<file path="config.mk">
export PLATFORM = asap7
export DESIGN_NAME = prng_arbiter_flat
export DESIGN_NICKNAME = d
export VERILOG_FILES = /design/src/rtl/prng_arbiter_pkg.sv /design/src/rtl/prng_arbiter_if.sv /design/src/rtl/prng_arbiter_rr_picker.sv /design/src/rtl/prng_arbiter.sv /design/src/flat_wrapper.sv
export SDC_FILE = /design/constraint.sdc
export NUM_CORES = 1
export LEC_CHECK = 0
export BUFFER_PORTS_ARGS = -buffer_cell BUFx2_ASAP7_75t_R
export CORE_AREA = 1.5 1.5 7.6 8.3
export CORNER = TC
export CTS_BUF_LIST = BUFx4_ASAP7_75t_R
export DETAILED_ROUTE_END_ITERATION = 16
export DIE_AREA = 0 0 9.1 9.8
export PLACE_DENSITY_LB_ADDON = 0.1
export SKIP_CTS_REPAIR_TIMING = 1
export SLEW_MARGIN = 20
export SYNTH_ARGS = -nofsm -noshare
export SYNTH_HDL_FRONTEND = slang
export SYNTH_HIERARCHICAL = 1
export SYNTH_MINIMUM_KEEP_SIZE = 0
export SYNTH_SLANG_ARGS = --single-unit
</file>
<file path="constraint.sdc">
# times in ps, capacitances in fF
create_clock -name clk -period 380 [get_ports clk]
set_input_delay 19 -clock clk [delete_from_list [all_inputs] [get_ports clk]]
set_output_delay 19 -clock clk [all_outputs]
set_load 5 [all_outputs]
</file>
<file path="src/rtl/prng_arbiter_pkg.sv">
// Shared types and helpers for the PRNG round-robin arbiter.
package prng_arb_pkg;

  typedef enum logic {
    IDLE  = 1'b0,
    SERVE = 1'b1
  } state_t;

  // Width needed to hold a burst length of 0..max_burst.
  function automatic int len_w(input int max_burst);
    return $clog2(max_burst + 1);
  endfunction

  // A zero length still delivers one word; oversized requests are capped.
  function automatic int clamp_len(input int len, input int max_burst);
    int res;
    res = len;
    if (len < 1) begin
      res = 1;
    end else if (len > max_burst) begin
      res = max_burst;
    end
    return res;
  endfunction

endpackage

</file>
<file path="src/rtl/prng_arbiter_if.sv">
// Requester-side bus: requests, burst lengths, grant and word handshake.
import prng_arb_pkg::*;

interface prng_arbiter_if #(
  parameter int NUM_REQ   = 4,
  parameter int WIDTH     = 16,
  parameter int MAX_BURST = 8,
  parameter int LEN_W     = len_w(MAX_BURST)
);
  logic [NUM_REQ-1:0]       req;
  logic [NUM_REQ*LEN_W-1:0] req_len;
  logic [NUM_REQ-1:0]       gnt;
  logic                     rnd_valid;
  logic [WIDTH-1:0]         rnd_data;
  logic                     rnd_last;
  logic [NUM_REQ-1:0]       rnd_ready;

  // Arbiter side
  modport master (
    input  req, req_len, rnd_ready,
    output gnt, rnd_valid, rnd_data, rnd_last
  );

  // Requester side
  modport slave (
    output req, req_len, rnd_ready,
    input  gnt, rnd_valid, rnd_data, rnd_last
  );
endinterface

</file>
<file path="src/rtl/prng_arbiter_rr_picker.sv">
// Combinational round-robin picker: first set request at or after ptr, wrapping.
module rr_picker #(
  parameter int NUM_REQ = 4,
  parameter int PTR_W   = $clog2(NUM_REQ)
) (
  input  logic [NUM_REQ-1:0] i_req,
  input  logic [PTR_W-1:0]   i_ptr,
  output logic [NUM_REQ-1:0] o_pick,
  output logic               o_any
);
  logic             w_found;
  logic [PTR_W-1:0] w_idx;

  // Scan from the pointer position and keep only the first hit.
  always_comb begin
    o_pick  = '0;
    w_found = 1'b0;
    w_idx   = '0;
    for (int i = 0; i < NUM_REQ; i++) begin
      w_idx = PTR_W'((int'(i_ptr) + i) % NUM_REQ);
      if (!w_found && i_req[w_idx]) begin
        o_pick[w_idx] = 1'b1;
        w_found       = 1'b1;
      end
    end
  end

  assign o_any = |i_req;
endmodule

</file>
<file path="src/rtl/prng_arbiter.sv">
// Round-robin burst scheduler sharing one external PRNG between requesters.
// prng_en is asserted only in a transfer cycle so each word is consumed once.
module prng_arbiter
  import prng_arb_pkg::*;
#(
  parameter int NUM_REQ   = 4,
  parameter int WIDTH     = 16,
  parameter int MAX_BURST = 8,
  parameter int LEN_W     = len_w(MAX_BURST)
) (
  input  logic              clk,
  input  logic              rst,
  prng_arbiter_if.master    bus,
  output logic              prng_en,
  input  logic [WIDTH-1:0]  prng_num,
  output logic              busy
);
  localparam int PTR_W = $clog2(NUM_REQ);

  state_t             r_state, w_state_nxt;
  logic [NUM_REQ-1:0] r_gnt, w_gnt_nxt;
  logic [PTR_W-1:0]   r_own, w_own_nxt;
  logic [PTR_W-1:0]   r_ptr, w_ptr_nxt;
  logic [LEN_W-1:0]   r_cnt, w_cnt_nxt;
  logic [NUM_REQ-1:0] w_pick;
  logic               w_any;
  logic [PTR_W-1:0]   w_pick_idx;
  logic [LEN_W-1:0]   w_len_sel;
  logic               w_xfer;

  rr_picker #(
    .NUM_REQ (NUM_REQ),
    .PTR_W   (PTR_W)
  ) u_picker (
    .i_req  (bus.req),
    .i_ptr  (r_ptr),
    .o_pick (w_pick),
    .o_any  (w_any)
  );

  // One-hot pick to owner index, and that owner's raw burst length.
  always_comb begin
    w_pick_idx = '0;
    for (int i = 0; i < NUM_REQ; i++) begin
      if (w_pick[i]) w_pick_idx = PTR_W'(i);
    end
    w_len_sel = bus.req_len[int'(w_pick_idx)*LEN_W +: LEN_W];
  end

  // State, owner, pointer and remaining-word counter.
  always_ff @(posedge clk) begin
    if (rst) begin
      r_state <= IDLE;
      r_gnt   <= '0;
      r_own   <= '0;
      r_ptr   <= '0;
      r_cnt   <= '0;
    end else begin
      r_state <= w_state_nxt;
      r_gnt   <= w_gnt_nxt;
      r_own   <= w_own_nxt;
      r_ptr   <= w_ptr_nxt;
      r_cnt   <= w_cnt_nxt;
    end
  end

  // Next-state and outputs; a transfer needs the owner's ready and no reset.
  always_comb begin
    w_state_nxt   = r_state;
    w_gnt_nxt     = r_gnt;
    w_own_nxt     = r_own;
    w_ptr_nxt     = r_ptr;
    w_cnt_nxt     = r_cnt;
    w_xfer        = (r_state == SERVE) && bus.rnd_ready[r_own] && !rst;
    prng_en       = w_xfer;
    busy          = (r_state == SERVE);
    bus.rnd_valid = (r_state == SERVE);
    bus.rnd_last  = (r_state == SERVE) && (r_cnt == LEN_W'(1));
    bus.gnt       = r_gnt;
    bus.rnd_data  = prng_num;

    unique case (r_state)
      IDLE: begin
        if (w_any) begin
          w_state_nxt = SERVE;
          w_gnt_nxt   = w_pick;
          w_own_nxt   = w_pick_idx;
          w_ptr_nxt   = (int'(w_pick_idx) == NUM_REQ - 1) ? '0 : w_pick_idx + 1'b1;
          w_cnt_nxt   = LEN_W'(clamp_len(int'(w_len_sel), MAX_BURST));
        end
      end
      SERVE: begin
        if (w_xfer) begin
          w_cnt_nxt = r_cnt - 1'b1;
          if (r_cnt == LEN_W'(1)) begin
            w_state_nxt = IDLE;
            w_gnt_nxt   = '0;
          end
        end else if (!bus.req[r_own]) begin
          w_state_nxt = IDLE;
          w_gnt_nxt   = '0;
        end
      end
      default: begin
        w_state_nxt = IDLE;
        w_gnt_nxt   = '0;
      end
    endcase
  end
endmodule

</file>
<file path="src/flat_wrapper.sv">
// flat-port wrapper written by rule: the top's interface ports become plain ports
module prng_arbiter_flat import prng_arb_pkg::*;
#(
  parameter int NUM_REQ   = 4,
  parameter int WIDTH     = 16,
  parameter int MAX_BURST = 8,
  parameter int LEN_W     = len_w(MAX_BURST)
)
  (clk, rst, prng_en, prng_num, busy, bus_req, bus_req_len, bus_rnd_ready, bus_gnt, bus_rnd_valid, bus_rnd_data, bus_rnd_last);
  prng_arbiter_if #(.NUM_REQ(NUM_REQ), .WIDTH(WIDTH), .MAX_BURST(MAX_BURST), .LEN_W(LEN_W)) bus_i ();
  input  logic clk;
  input  logic rst;
  output logic prng_en;
  input  logic [WIDTH-1:0] prng_num;
  output logic busy;
  input wire logic [$bits(bus_i.req)-1:0] bus_req;
  input wire logic [$bits(bus_i.req_len)-1:0] bus_req_len;
  input wire logic [$bits(bus_i.rnd_ready)-1:0] bus_rnd_ready;
  output wire logic [$bits(bus_i.gnt)-1:0] bus_gnt;
  output wire logic [$bits(bus_i.rnd_valid)-1:0] bus_rnd_valid;
  output wire logic [$bits(bus_i.rnd_data)-1:0] bus_rnd_data;
  output wire logic [$bits(bus_i.rnd_last)-1:0] bus_rnd_last;
  assign bus_i.req = bus_req;
  assign bus_i.req_len = bus_req_len;
  assign bus_i.rnd_ready = bus_rnd_ready;
  assign bus_gnt = bus_i.gnt;
  assign bus_rnd_valid = bus_i.rnd_valid;
  assign bus_rnd_data = bus_i.rnd_data;
  assign bus_rnd_last = bus_i.rnd_last;
  prng_arbiter #(.NUM_REQ(NUM_REQ), .WIDTH(WIDTH), .MAX_BURST(MAX_BURST), .LEN_W(LEN_W)) u_core (.clk(clk), .rst(rst), .bus(bus_i), .prng_en(prng_en), .prng_num(prng_num), .busy(busy));
endmodule
</file>
<file path="asap7_excerpts/config.mk">
# Some lines of asap7/config.mk
# The design's config.mk overrides what is set with ?=.
export DONT_USE_CELLS          = *x1p*_ASAP7* *xp*_ASAP7*
export DONT_USE_CELLS          += SDF* ICG*
export PLACE_DENSITY ?= 0.60
export MIN_ROUTING_LAYER       ?= M2
export MIN_CLK_ROUTING_LAYER   ?= M4
export MAX_ROUTING_LAYER       ?= M7
</file>
<file path="asap7_excerpts/tech.lef">
# Some lines of asap7/lef/asap7_tech_1x_201209.lef
LAYER M1
  TYPE ROUTING ;
  DIRECTION VERTICAL ;
  PITCH 0.036 ;
  WIDTH 0.018 ;
END M1
LAYER M2
  TYPE ROUTING ;
  DIRECTION HORIZONTAL ;
  WIDTH 0.018 ;
  PITCH 0.045 0.036 ;
END M2
LAYER M3
  TYPE ROUTING ;
  DIRECTION VERTICAL ;
  PITCH 0.036 ;
  WIDTH 0.018 ;
END M3
LAYER M4
  TYPE ROUTING ;
  DIRECTION HORIZONTAL ;
  PITCH 0.048 ;
  WIDTH 0.024 ;
END M4
LAYER M5
  TYPE ROUTING ;
  DIRECTION VERTICAL ;
  PITCH 0.048 ;
  WIDTH 0.024 ;
END M5
LAYER M6
  TYPE ROUTING ;
  DIRECTION HORIZONTAL ;
  PITCH 0.064 ;
  WIDTH 0.032 ;
END M6
LAYER M7
  TYPE ROUTING ;
  DIRECTION VERTICAL ;
  PITCH 0.064 ;
  WIDTH 0.032 ;
  TYPE ROUTING ;
  DIRECTION VERTICAL ;
END M7
# Some lines of asap7/lef/asap7sc7p5t_28_R_1x_220121a.lef
SITE asap7sc7p5t
  CLASS CORE ;
  SIZE 0.054 BY 0.270 ;
END asap7sc7p5t
</file>
<file path="asap7_excerpts/setRC.tcl">
# Some lines of asap7/setRC.tcl
# Resistance in kohm and capacitance in fF, per um of wire. Final timing uses extracted values instead.
set_layer_rc -layer M2 -resistance 4.62311E-02 -capacitance 1.84542E-01
set_layer_rc -layer M3 -resistance 3.63251E-02 -capacitance 1.53955E-01
set_layer_rc -layer M4 -resistance 2.03083E-02 -capacitance 1.89434E-01
set_layer_rc -layer M5 -resistance 1.93005E-02 -capacitance 1.71593E-01
set_layer_rc -layer M6 -resistance 1.18619E-02 -capacitance 1.76146E-01
set_layer_rc -layer M7 -resistance 1.25311E-02 -capacitance 1.47030E-01
set_wire_rc -signal -resistance 3.23151E-02 -capacitance 1.73323E-01
set_wire_rc -clock -resistance 5.13971E-02 -capacitance 1.44549E-01
</file>
<file path="asap7_excerpts/cells.lib">
/* Parts of the Liberty data used for synthesis and timing (excerpt, values as in the source). It
   holds, for a selection of cell families, the type with the most instances after synthesis of run
   1. It also covers part of the worst setup path after layout of run 1. Delay tables are given for
   some arcs of that path. All files have the units and conditions of the first. Everything else is
   left out. */
/* asap7/lib/NLDM/asap7sc7p5t_AO_RVT_TT_nldm_211120.lib.gz */
library (asap7sc7p5t_AO_RVT_TT_nldm_211120) {
  delay_model : table_lookup;
  capacitive_load_unit (1,ff);
  leakage_power_unit : "1pW";
  time_unit : "1ps";
  voltage_unit : "1V";
  nom_temperature : 25;
  nom_voltage : 0.7;
  operating_conditions (PVT_0P7V_25C) {
    process : 1;
    temperature : 25;
    voltage : 0.7;
  }
  cell (AO21x1_ASAP7_75t_R) {
    area : 0.08748;
    leakage_power () {
      value : 121.333;
    }
    pin (Y) {
      direction : output;
      function : "(A1 * A2) + (B)";
    }
    pin (A1) {
      direction : input;
      capacitance : 0.556025;
      rise_capacitance : 0.556025;
      fall_capacitance : 0.547479;
    }
    pin (A2) {
      direction : input;
      capacitance : 0.57002;
      rise_capacitance : 0.57002;
      fall_capacitance : 0.56961;
    }
    pin (B) {
      direction : input;
      capacitance : 0.570737;
      rise_capacitance : 0.56451;
      fall_capacitance : 0.570737;
    }
  }
}
/* asap7/lib/NLDM/asap7sc7p5t_INVBUF_RVT_TT_nldm_220122.lib.gz */
library (asap7sc7p5t_INVBUF_RVT_TT_nldm_211120) {
  lu_table_template (delay_template_7x7_x1) {
    variable_1 : input_net_transition;
    variable_2 : total_output_net_capacitance;
  }
  cell (BUFx2_ASAP7_75t_R) {
    area : 0.0729;
    leakage_power () {
      value : 136.426;
    }
    pin (Y) {
      direction : output;
      function : "A";
    }
    pin (A) {
      direction : input;
      capacitance : 0.534279;
      rise_capacitance : 0.534279;
      fall_capacitance : 0.53423;
    }
  }
  cell (INVx1_ASAP7_75t_R) {
    area : 0.04374;
    leakage_power () {
      value : 51.1588;
    }
    pin (Y) {
      direction : output;
      function : "!A";
      timing () {
        related_pin : "A";
        timing_sense : negative_unate;
        timing_type : combinational;
        cell_rise (delay_template_7x7_x1) {
          index_1 ("5, 10, 20, 40, 80, 160, 320");
          index_2 ("0.72, 1.44, 2.88, 5.76, 11.52, 23.04, 46.08");
          values ( \
            "6.90715, 9.84125, 15.5755, 26.9756, 49.6911, 95.0852, 185.841", \
            "8.69936, 11.6159, 17.3129, 28.738, 51.4415, 96.774, 187.526", \
            "11.5932, 15.2686, 21.1646, 32.4575, 55.0418, 100.506, 191.151", \
            "15.6899, 20.6986, 28.2361, 39.9619, 62.513, 107.798, 198.791", \
            "21.0838, 28.1233, 38.7407, 54.3196, 77.9532, 123.03, 213.516", \
            "28.5652, 38.3047, 53.061, 74.7708, 106.1, 154.007, 243.749", \
            "38.8422, 52.0426, 72.259, 102.852, 146.785, 210.057, 305.864" \
          );
        }
      }
    }
    pin (A) {
      direction : input;
      capacitance : 0.619928;
      rise_capacitance : 0.619928;
      fall_capacitance : 0.619647;
    }
  }
}
/* asap7/lib/NLDM/asap7sc7p5t_SEQ_RVT_TT_nldm_220123.lib */
library (asap7sc7p5t_SEQ_RVT_TT_nldm_220123) {
  lu_table_template (delay_template_7x7) {
    variable_1 : input_net_transition;
    variable_2 : total_output_net_capacitance;
  }
  cell (DFFHQNx1_ASAP7_75t_R) {
    area : 0.2916;
    leakage_power () {
      value : 229.737;
    }
    pin (QN) {
      direction : output;
      function : "IQN";
      timing () {
        related_pin : "CLK";
        timing_sense : non_unate;
        timing_type : rising_edge;
        cell_fall (delay_template_7x7) {
          index_1 ("5, 10, 20, 40, 80, 160, 320");
          index_2 ("0.72, 1.44, 2.88, 5.76, 11.52, 23.04, 46.08");
          values ( \
            "45.3965, 50.6291, 58.9449, 71.3712, 92.0028, 130.155, 205.035", \
            "47.1353, 52.3665, 60.6831, 73.1098, 93.7363, 131.906, 206.78", \
            "50.4067, 55.6394, 63.9543, 76.3841, 97.0178, 135.181, 210.049", \
            "56.0443, 61.2689, 69.5821, 82.014, 102.663, 140.816, 215.688", \
            "63.7522, 69.0054, 77.3232, 89.7627, 110.403, 148.556, 223.446", \
            "74.2208, 79.4393, 87.7537, 100.194, 120.85, 159.017, 233.905", \
            "88.24, 93.4425, 101.744, 114.199, 134.848, 173.039, 247.907" \
          );
        }
      }
    }
    pin (CLK) {
      direction : input;
      capacitance : 0.474736;
      rise_capacitance : 0.474467;
      fall_capacitance : 0.474736;
    }
    pin (D) {
      direction : input;
      capacitance : 0.558822;
      rise_capacitance : 0.558822;
      fall_capacitance : 0.555706;
    }
    ff (IQN,IQNN) {
      clocked_on : "CLK";
      next_state : "!D";
    }
  }
}
/* asap7/lib/NLDM/asap7sc7p5t_SIMPLE_RVT_TT_nldm_211120.lib.gz */
library (asap7sc7p5t_SIMPLE_RVT_TT_nldm_211120) {
  lu_table_template (delay_template_7x7_x1) {
    variable_1 : input_net_transition;
    variable_2 : total_output_net_capacitance;
  }
  cell (NAND2x1_ASAP7_75t_R) {
    area : 0.08748;
    leakage_power () {
      value : 91.2355;
    }
    pin (Y) {
      direction : output;
      function : "(!A) + (!B)";
    }
    pin (A) {
      direction : input;
      capacitance : 0.990183;
      rise_capacitance : 0.990183;
      fall_capacitance : 0.953971;
    }
    pin (B) {
      direction : input;
      capacitance : 0.990331;
      rise_capacitance : 0.988843;
      fall_capacitance : 0.990331;
    }
  }
  cell (OR3x1_ASAP7_75t_R) {
    area : 0.08748;
    pin (Y) {
      direction : output;
      function : "(A) + (B) + (C)";
      timing () {
        related_pin : "B";
        timing_sense : positive_unate;
        timing_type : combinational;
        cell_fall (delay_template_7x7_x1) {
          index_1 ("5, 10, 20, 40, 80, 160, 320");
          index_2 ("0.72, 1.44, 2.88, 5.76, 11.52, 23.04, 46.08");
          values ( \
            "27.4302, 31.0292, 36.947, 47.2419, 66.3424, 103.807, 178.462", \
            "28.5706, 32.1562, 38.094, 48.3869, 67.5059, 104.964, 179.622", \
            "30.9661, 34.5532, 40.4876, 50.7821, 69.9154, 107.366, 182.025", \
            "35.4464, 39.0772, 45.0603, 55.3883, 74.5117, 111.955, 186.613", \
            "42.1911, 46.0072, 52.2006, 62.8343, 82.1971, 119.682, 194.327", \
            "52.2049, 56.285, 62.7755, 73.5906, 93.0974, 131.046, 205.641", \
            "67.7803, 72.1708, 79.2073, 90.3937, 110.074, 147.822, 223.104" \
          );
        }
      }
    }
    pin (A) {
      direction : input;
      capacitance : 0.591509;
      rise_capacitance : 0.591509;
      fall_capacitance : 0.589412;
    }
    pin (B) {
      direction : input;
      capacitance : 0.553062;
      rise_capacitance : 0.541743;
      fall_capacitance : 0.553062;
    }
    pin (C) {
      direction : input;
      capacitance : 0.553348;
      rise_capacitance : 0.540973;
      fall_capacitance : 0.553348;
    }
  }
}
</file>
Use of the excerpt's cells after synthesis of run 1:

Cells by type
* INVx1: number 21, total area 0.919 um^2
* AO21x1: number 20, total area 1.750 um^2
* BUFx2: number 19, total area 1.385 um^2
* DFFHQNx1: number 13, total area 3.791 um^2
* NAND2x1: number 12, total area 1.050 um^2
* OR3x1: number 6, total area 0.525 um^2
* types not in the excerpt (26): number 82, total area 9.754 um^2
* all cells: number 173, total area 19.173 um^2

Cell delays on the worst setup path of the routed design of run 1:

With extracted wires. A load is pins plus wire; the timer also models wire resistance, so a delay can differ from the table's value at that load.

* path kind: register to register
* clock arrival at the launching flip-flop: 49.3 ps

Arcs
* DFFHQNx1: arc CLK->QN, edge in and out rise->fall, input wire delay 0.0 ps, slew at the input 18.0 ps, load 0.66 fF, cell delay 49.3 ps
* INVx1: arc A->Y, edge in and out fall->rise, input wire delay 0.0 ps, slew at the input 17.8 ps, load 7.61 fF, cell delay 38.4 ps
* INVx1: arc A->Y, edge in and out rise->fall, input wire delay 0.8 ps, slew at the input 72.6 ps, load 2.13 fF, cell delay 26.9 ps
* NAND2x1: arc A->Y, edge in and out fall->rise, input wire delay 0.1 ps, slew at the input 31.4 ps, load 0.57 fF, cell delay 18.1 ps
* OA211x2: arc B->Y, edge in and out rise->rise, input wire delay 0.0 ps, slew at the input 17.3 ps, load 7.87 fF, cell delay 44.7 ps
* INVx3: arc A->Y, edge in and out rise->fall, input wire delay 1.5 ps, slew at the input 44.0 ps, load 6.39 fF, cell delay 21.4 ps
* OR3x1: arc B->Y, edge in and out fall->fall, input wire delay 0.3 ps, slew at the input 25.3 ps, load 1.54 fF, cell delay 36.1 ps
* OA211x2: arc C->Y, edge in and out fall->fall, input wire delay 0.1 ps, slew at the input 17.8 ps, load 1.89 fF, cell delay 42.6 ps
* OA211x2: arc A1->Y, edge in and out fall->fall, input wire delay 0.2 ps, slew at the input 17.1 ps, load 0.96 fF, cell delay 33.2 ps
* AOI211x1: arc B->Y, edge in and out fall->rise, input wire delay 0.1 ps, slew at the input 13.6 ps, load 0.85 fF, cell delay 15.9 ps

* arrival: 379.1 ps
* required time: 414.8 ps
* setup slack: 35.7 ps

==> results of run 1 <==
[per-stage QoR]
stage               worst slack [ps]  area, µm²  hold WS [ps]
floorplan                      67.40      19.17         14.69
global placement               44.01      20.72         35.64
detailed placement             36.89      20.72         36.14
CTS                            36.36      21.13        -17.17
global route                   22.26      21.35         15.89
finish                         35.65      21.35         14.36
[worst max-delay path by stage]
stage | cells after the start | to | slack [ps]
floorplan | 11 | u_core/r_cnt[1] | 67
global placement | 9 | u_core/r_cnt[1] | 44
detailed placement | 9 | u_core/r_cnt[2] | 37
CTS | 9 | u_core/r_cnt[2] | 36
global route | 9 | u_core/r_cnt[2] | 22
finish | 9 | u_core/r_cnt[2] | 36
[routing by layer]
layer | share of wire | routed length [µm]
M7 | 0 | 0
M6 | 0 | 0
M5 | 0.10 | 44
M4 | 0.11 | 47
M3 | 0.48 | 208
M2 | 0.31 | 135
[Yosys cell counts, types with 2 or more instances]
cell type / instances / share of area
NOR2x2: 2 / 0.015
BUFx6f: 6 / 0.046
INVx3: 2 / 0.0076
INVx1: 21 / 0.048
AND2x2: 11 / 0.050
AOI21x1: 3 / 0.018
BUFx2: 19 / 0.072
AOI211x1: 2 / 0.018
OR3x1: 6 / 0.027
OA21x2: 8 / 0.043
OA31x2: 5 / 0.057
AND3x1: 8 / 0.037
OAI22x1: 2 / 0.015
NAND2x1: 12 / 0.055
OR2x2: 5 / 0.023
AO32x1: 2 / 0.012
AO21x1: 20 / 0.091
OA211x2: 9 / 0.055
NOR2x1: 5 / 0.023
DFFHQNx1: 13 / 0.20
[kinds of logic after synthesis]
logic type      synth area share
xor+xnor                0.008365
compound gates            0.3658
buf+inv                   0.1856
flops                     0.1977
simple gates              0.2426
[sequential cells by signal, indices dropped and copies added, names as in the netlist]
signal                count
u_core/bus.gnt            4
u_core/r_own              2
u_core/r_ptr              2
u_core/bus.rnd_valid      1
u_core/r_cnt              4
[layout by cell type (no fill, tap or decap), types with 2 or more instances in the layout]
cell type	Yosys	final
NOR2x1	5	5
OA21x2	8	8
BUFx2	19	36
INVx1	21	21
NOR2x2	2	2
DFFHQNx1	13	13
OAI22x1	2	2
INVx3	2	2
AND2x2	11	11
AOI211x1	2	2
AND3x1	8	8
NAND2x1	12	12
OA31x2	5	5
BUFx4	0	4
OR3x1	6	6
AO21x1	20	20
AO32x1	2	2
OA211x2	9	9
AOI21x1	3	3
OR2x2	5	5
[worst max-delay path, stage by stage, from the launching register on]
cell and delay [ps]:
DFFHQNx1 49, INVx1 38, INVx1 27, NAND2x1 18, OA211x2 45, INVx3 21, OR3x1 36, OA211x2 43
OA211x2 33, AOI211x1 16
[power by group through the flow]
stage	clock network (mW)	registers (mW)	logic, mW
floorplan	0	0.0551	0.0865
CTS	0.0328	0.0556	0.0856
detailed placement	0	0.0571	0.0854
finish	0.0323	0.0557	0.0858
global placement	0	0.0570	0.0846
global route	0.0339	0.0560	0.0899
[area by class of cell]
| type | instances | area (µm²) | area share |
|---|---|---|---|
| tap | 48 | 1.400 | 0.06557 |
| sequential | 13 | 3.791 | 0.1776 |
| timing repair buffer | 37 | 2.712 | 0.1270 |
| inverter | 24 | 1.210 | 0.05669 |
| clock buffer | 4 | 0.4082 | 0.01913 |
| multi-input combinational | 110 | 11.82 | 0.5540 |
==> results.sh, run 1 <==
export IMPL_status="finished clean"
export IMPL_fillers=234
export IMPL_synth_seq_cells=13
export IMPL_antenna_cells=0
export IMPL_grt_ovfl_total=0
export IMPL_swShare=0.3621
export IMPL_start_util=0.4892
export IMPL_internal_power_mw=0.1109
export IMPL_crit_type="flop to flop"
export IMPL_grt_pass1_vias=1503
export IMPL_leakage_nw=17.24
export IMPL_die_area_um2=89.18
export IMPL_reg2reg_to="u_core/r_cnt[2]"
export IMPL_skew_ps=2.321
export IMPL_clkSinkCount=13
export IMPL_ir_worst_vdd_uv=1274
export IMPL_use_m2=0.1038
export IMPL_rrSetupSlack_ps=36
export IMPL_cts_tree="done"
export IMPL_cp_max_fo=8
export IMPL_ioPinCount=66
export IMPL_tightest_slew_ps=94.77
export IMPL_setup_worst_path_start="u_core/r_ptr[1]"
export IMPL_synth_ff_type="DFFHQNx1"
export IMPL_vias=1534
export IMPL_slew_headroom=0.7038
export IMPL_drtPass1Iterations=2
export IMPL_drtAntennaViolNets=0
export IMPL_syn_nets=215
export IMPL_totalNegativeSetupSlack_ps=0
export IMPL_core_um2=39.19
export IMPL_net_switching_power_mw=0.06294
export IMPL_cts_path_max_buffers=2
export IMPL_nNetsFinal=231
export IMPL_synth_area_um2=19.17
export IMPL_hp_class="input pin to flop"
export IMPL_htreeDepth=1
export IMPL_min_to="u_core/r_cnt[2]"
export IMPL_cp_end_kind="flop"
export IMPL_first_iter_violations=48
export IMPL_grtUsagem3=0.1188
export IMPL_synthArstFlopShare=0
export IMPL_globalplace_congestion=0.4928
export IMPL_rr_startpoint="u_core/r_ptr[1]"
export IMPL_dp_cells=229
export IMPL_vias_per_cell=6.500
export IMPL_clock_power_share=0.186
export IMPL_track_usage=0.06017
export IMPL_cp_start_kind="flop"
export IMPL_cp_data_arrival_time_ps=379
export IMPL_rsz0062_at_grt="no"
export IMPL_yosys_warnings=34
export IMPL_finalPower_mw=0.1738
export IMPL_slew_violations=0
export IMPL_fmax_ghz=2.904
export IMPL_wl_per_cell_um=1.843
export IMPL_num_rows=24
export IMPL_syn_avg_cell_area_um2=0.1108
export IMPL_wl_um=435
export IMPL_cts_clk_slew_worst_paths_ps=18
export IMPL_ys_types=32
export IMPL_period_needed_ps=344.3
export IMPL_critPathRequiredTime_ps=415
export IMPL_yosysSeqAreaShare=0.1977
export IMPL_fp_dieW_um=9.100
export IMPL_netlist_instances=173
export IMPL_io_buffers=33
export IMPL_hold_depth=4
export IMPL_die_h_um=9.800
export IMPL_pwr_share_comb=0.494
export IMPL_ff2ff_path_depth=9
export IMPL_final_util=0.5446
export IMPL_grt_max_degree=15
export IMPL_clock_latency_ps=49
export IMPL_drive_gt1_frac=0.4734
export IMPL_numCtsBuffers=3
export IMPL_busiest_layer="M3"
export IMPL_fin_cells=236
export IMPL_cts_root_buf="BUFx4"
export IMPL_dp_hpwl_um=370
export IMPL_maxCapViolations=0
export IMPL_finalSetupViolations=0
export IMPL_min_period_over_period=0.9062
export IMPL_m4_usage=0.03527
export IMPL_worstHoldStart="rst"
export IMPL_grt_pass1_wl_um=689
export IMPL_syn2layout_area_growth_pct=11.33
export IMPL_pwr_density_cell_nw_per_um2=8144
export IMPL_pwr_share_seq=0.320
export IMPL_drc=0
export IMPL_hold_viol=0
(Power assumes the default switching activity.)
==> run 2: changes to the inputs <==
--- a/config.mk
+++ b/config.mk
@@ -6,11 +6,12 @@
 export NUM_CORES = 1
 export LEC_CHECK = 0
 export BUFFER_PORTS_ARGS = -buffer_cell BUFx2_ASAP7_75t_R
-export CORE_AREA = 1.5 1.5 7.6 8.3
+export CORE_AREA = 1 1 7.1 7.8
 export CORNER = TC
 export CTS_BUF_LIST = BUFx4_ASAP7_75t_R
 export DETAILED_ROUTE_END_ITERATION = 16
-export DIE_AREA = 0 0 9.1 9.8
+export DIE_AREA = 0 0 8.1 8.8
+export GPL_ROUTABILITY_DRIVEN = 0
 export PLACE_DENSITY_LB_ADDON = 0.1
 export SKIP_CTS_REPAIR_TIMING = 1
 export SLEW_MARGIN = 20
==> results.sh, run 2 (synthesized netlist as in run 1, its figures left out) <==
export IMPL_pre_cts_ws_ps=38.53
export IMPL_period_needed_ps=340.2
export IMPL_status="finished clean"
export IMPL_tightest_slew_ps=93.00
export IMPL_critPathRequiredTime_ps=417
export IMPL_cp_data_arrival_time_ps=378
export IMPL_layout_common_cells="BUFx2 (35), INVx1 (21), AO21x1 (20), DFFHQNx1 (13), NAND2x1 (12)"
export IMPL_min_period_over_period=0.8952
export IMPL_net_switching_power_mw=0.06356
export IMPL_hp_class="input pin to flop"
export IMPL_grt_ovfl_total=0
export IMPL_hold_viol=0
export IMPL_htreeDepth=1
export IMPL_core_um2=39.19
export IMPL_cts_tree="done"
export IMPL_clock_latency_ps=49
export IMPL_first_iter_violations=38
export IMPL_dp_hpwl_um=326.2
export IMPL_slew_headroom=0.7094
export IMPL_syn2layout_area_growth_pct=11.41
export IMPL_vias=1535
export IMPL_vias_per_cell=6.504
export IMPL_clkSinkCount=13
export IMPL_track_usage=0.07068
export IMPL_drive_gt1_frac=0.4734
export IMPL_die_h_um=8.800
export IMPL_seq_area_um2=3.791
export IMPL_maxCapViolations=0
export IMPL_pwr_share_seq=0.316
export IMPL_slew_violations=0
export IMPL_start_util=0.4892
export IMPL_crit_type="flop to flop"
export IMPL_pwr_share_comb=0.495
export IMPL_wl_per_cell_um=1.678
export IMPL_clock_power_share=0.189
export IMPL_multi_input_area_um2=11.82
export IMPL_nNetsFinal=231
export IMPL_finalSetupViolations=0
export IMPL_fillers=226
export IMPL_cts_path_max_buffers=2
export IMPL_drtPass1Iterations=2
export IMPL_cts_root_buf="BUFx4"
export IMPL_drtAntennaViolNets=0
export IMPL_layout_commonest_cell="BUFx2"
export IMPL_cp_end_kind="flop"
export IMPL_grt_max_degree=15
export IMPL_wl_um=396
export IMPL_fmax_ghz=2.940
export IMPL_ioPinCount=66
export IMPL_fp_dieW_um=8.100
export IMPL_skew_ps=1.565
export IMPL_antenna_cells=0
export IMPL_internal_power_mw=0.1112
export IMPL_io_buffers=33
export IMPL_numCtsBuffers=3
export IMPL_grt_pass1_vias=1523
export IMPL_cp_start_kind="flop"
export IMPL_leakage_nw=17.28
export IMPL_rsz0062_at_grt="no"
export IMPL_pwr_density_cell_nw_per_um2=8180
export IMPL_cts_clk_slew_worst_paths_ps=18
export IMPL_drc=0
export IMPL_grt_pass1_wl_um=653
export IMPL_swShare=0.3638
export IMPL_ir_worst_vdd_uv=1530
export IMPL_worst_slack_ps=39.84
export IMPL_die_area_um2=71.28
export IMPL_num_rows=24
export IMPL_totalNegativeSetupSlack_ps=0
export IMPL_cp_max_fo=8
run 2: area by class of cell:
| type | instances | area share |
|---|---|---|
| clock buffers | 4 | 0.01911 |
| inverters | 24 | 0.05666 |
| multi-input cells | 110 | 0.5536 |
| flip-flops and latches | 13 | 0.1775 |
| well taps | 48 | 0.06553 |
| repair buffers | 37 | 0.1276 |
run 2: metal layers:
metal | GRT usage | vias to the layer above | wire length, µm
M1 | - | 606 | -
M2 | 0.1318 | 769 | 136
M3 | 0.1381 | 99 | 180
M4 | 0.02892 | 55 | 39
M5 | 0.04689 | 6 | 38
M6 | 0.002801 | 0 | 1
M7 | 0 | - | 0
run 2: final timing paths:
check                                startpoint               to  slack (ps)  cells after the start
worst max-delay path            u_core/r_ptr[0]  u_core/r_cnt[2]          40                      9
worst min register to register  u_core/r_cnt[2]  u_core/r_cnt[2]          66                      1
worst max register to register  u_core/r_ptr[0]  u_core/r_cnt[2]          40                      9
worst min-delay path                        rst  u_core/r_cnt[1]          13                      4
run 2: power by group through the flow:
stage / Sequential [mW] / Combinational [mW] / Clock (mW)
after CTS: 0.0552 / 0.0862 / 0.0330
after detailed placement: 0.0567 / 0.0859 / 0
after global routing: 0.0556 / 0.0906 / 0.0344
after global placement: 0.0565 / 0.0855 / 0
final: 0.0553 / 0.0865 / 0.0330
after floorplan: 0.0551 / 0.0865 / 0
run 2: metrics by stage:
| step | instances | total power [mW] | cell area (µm²) | hold slack (ps) | utilization |
|---|---|---|---|---|---|
| after floorplan | 173 | 0.1416 | 19.17 | 14.69 | - |
| after global placement | 230 | 0.1420 | 20.81 | 35.52 | 0.5309 |
| after detailed placement | 230 | 0.1426 | 20.81 | 35.73 | 0.5309 |
| after CTS | 234 | 0.1744 | 21.21 | -18.62 | 0.5413 |
| after global routing | 236 | 0.1806 | 21.36 | 14.13 | 0.5450 |
| final | 236 | 0.1747 | 21.36 | 12.64 | 0.5450 |
run 2: worst max-delay path: stages, from the launching register on:
cell and delay (ps):
DFFHQNx1 57, INVx1 26, INVx1 19, OAI22x1 13, AO32x1 55, INVx1 23
OR4x1 44, OA211x2 42, OA211x2 33, AOI211x1 15
==> run 3: changes to the inputs <==
--- a/config.mk
+++ b/config.mk
@@ -8,7 +8,7 @@
 export BUFFER_PORTS_ARGS = -buffer_cell BUFx2_ASAP7_75t_R
 export CORE_AREA = 1 1 7.1 7.8
 export CORNER = TC
-export CTS_BUF_LIST = BUFx4_ASAP7_75t_R
+export CTS_BUF_LIST = BUFx8_ASAP7_75t_R
 export DETAILED_ROUTE_END_ITERATION = 16
 export DIE_AREA = 0 0 8.1 8.8
 export GPL_ROUTABILITY_DRIVEN = 0
==> results.sh, run 3 (synthesized netlist as in run 1, its figures left out) <==
export IMPL_cp_end_kind="flop"
export IMPL_wl_m4_um=36
export IMPL_cts_root_buf="BUFx8"
export IMPL_cp_data_arrival_time_ps=369
export IMPL_critPathRequiredTime_ps=410
export IMPL_status="finished clean"
export IMPL_design_area_um2=21.45
export IMPL_top_layer_used="M6"
export IMPL_wl_m2_um=135
export IMPL_pwr_density_cell_nw_per_um2=8565
export IMPL_min_period_over_period=0.8913
export IMPL_crit_type="flop to flop"
export IMPL_clock_latency_ps=43
export IMPL_grt_max_degree=15
export IMPL_slew_headroom=0.7132
export IMPL_drtAntennaViolNets=0
export IMPL_slew_violations=0
export IMPL_cts_clk_slew_worst_paths_ps=13
export IMPL_die_h_um=8.800
export IMPL_syn2layout_area_growth_pct=11.86
export IMPL_ir_worst_vdd_uv=1854
export IMPL_io_buffers=33
export IMPL_first_iter_violations=32
export IMPL_rrSetupSlack_ps=41
export IMPL_placed_area_um2=20.81
export IMPL_cts_tree="done"
export IMPL_grt_pass1_wl_um=653
export IMPL_layout_commonest_cell="BUFx2"
export IMPL_leakage_nw=17.48
export IMPL_totalNegativeSetupSlack_ps=0
export IMPL_hp_class="input pin to flop"
export IMPL_drtPass1Iterations=3
export IMPL_fmax_ghz=2.953
export IMPL_layout_common_cells="BUFx2 (34), INVx1 (22), AO21x1 (20), DFFHQNx1 (13), NAND2x1 (12)"
export IMPL_drive_gt1_frac=0.4652
export IMPL_track_usage=0.07007
export IMPL_drc=0
export IMPL_start_util=0.4892
export IMPL_grt_pass1_vias=1526
export IMPL_nNetsFinal=230
export IMPL_cp_max_fo=8
export IMPL_period_needed_ps=338.7
export IMPL_core_um2=39.19
export IMPL_numCtsBuffers=3
export IMPL_rr_startpoint="u_core/r_ptr[0]"
export IMPL_hold_ws_ps=4.417
export IMPL_cts_path_max_buffers=2
export IMPL_setup_worst_path_start="u_core/r_ptr[0]"
export IMPL_tightest_slew_ps=91.79
export IMPL_rsz0062_at_grt="no"
export IMPL_dp_hpwl_um=326.2
export IMPL_htreeDepth=1
export IMPL_wl_m3_um=181
export IMPL_final_util=0.5472
export IMPL_worstHoldStart="rst"
export IMPL_die_area_um2=71.28
export IMPL_vias_per_cell=6.311
export IMPL_hold_viol=0
export IMPL_num_rows=24
export IMPL_skew_ps=1.443
export IMPL_clkSinkCount=13
export IMPL_wl_per_cell_um=1.668
export IMPL_cp_start_kind="flop"
export IMPL_fp_dieW_um=8.100
export IMPL_antenna_cells=0
export IMPL_maxCapViolations=0
export IMPL_wl_um=392
export IMPL_finalSetupViolations=0
export IMPL_ioPinCount=66
export IMPL_vias=1483
export IMPL_grt_ovfl_total=0
[run 3: changes by cell type in the layout (fill, tap and decap cells not counted)]
cell	previous run	this run
BUFx8	0	3
INVx1	21	22
BUFx2	35	34
BUFx4	4	0
[run 3: stage by stage]
step / setup slack (ps) / cells / power [mW]
finish: 41.31 / 235 / 0.1837
global route: 26.83 / 235 / 0.1902
CTS: 41.51 / 234 / 0.1840
detailed placement: 38.53 / 230 / 0.1426
global placement: 44.17 / 230 / 0.1420
floorplan: 67.40 / 173 / 0.1416
[run 3: per-layer routing]
metal,track usage,vias up
M1,-,604
M2,0.1328,743
M3,0.1386,77
M4,0.02892,53
M5,0.04141,6
M6,0.002801,0
M7,0,-
[run 3: worst paths after layout]
kind | cells after the start | endpoint
min reg2reg | 1 | u_core/r_cnt[2]
max | 9 | u_core/r_cnt[2]
min | 3 | u_core/r_cnt[1]
max reg2reg | 9 | u_core/r_cnt[2]
[run 3: where the power goes]
part / switching [mW] / internal (mW)
combinational: 0.0436 / 0.0427
sequential: 0.00573 / 0.0498
clock: 0.0146 / 0.0272
[run 3: cell type report]
type | count | area (µm²)
clock buffer | 3 | 0.5249
clock inverter | 1 | 0.04374
fill | 225 | 17.74
inverter | 24 | 1.210
multi-input combinational | 110 | 11.82
sequential | 13 | 3.791
tap | 48 | 1.400
timing repair buffer | 36 | 2.654
[run 3: critical path, stage by stage (launching register included)]
cell	delay, ps
DFFHQNx1	55
INVx1	26
INVx1	19
OAI22x1	13
AO32x1	55
INVx1	22
OR4x1	44
OA211x2	42
OA211x2	33
AOI211x1	15
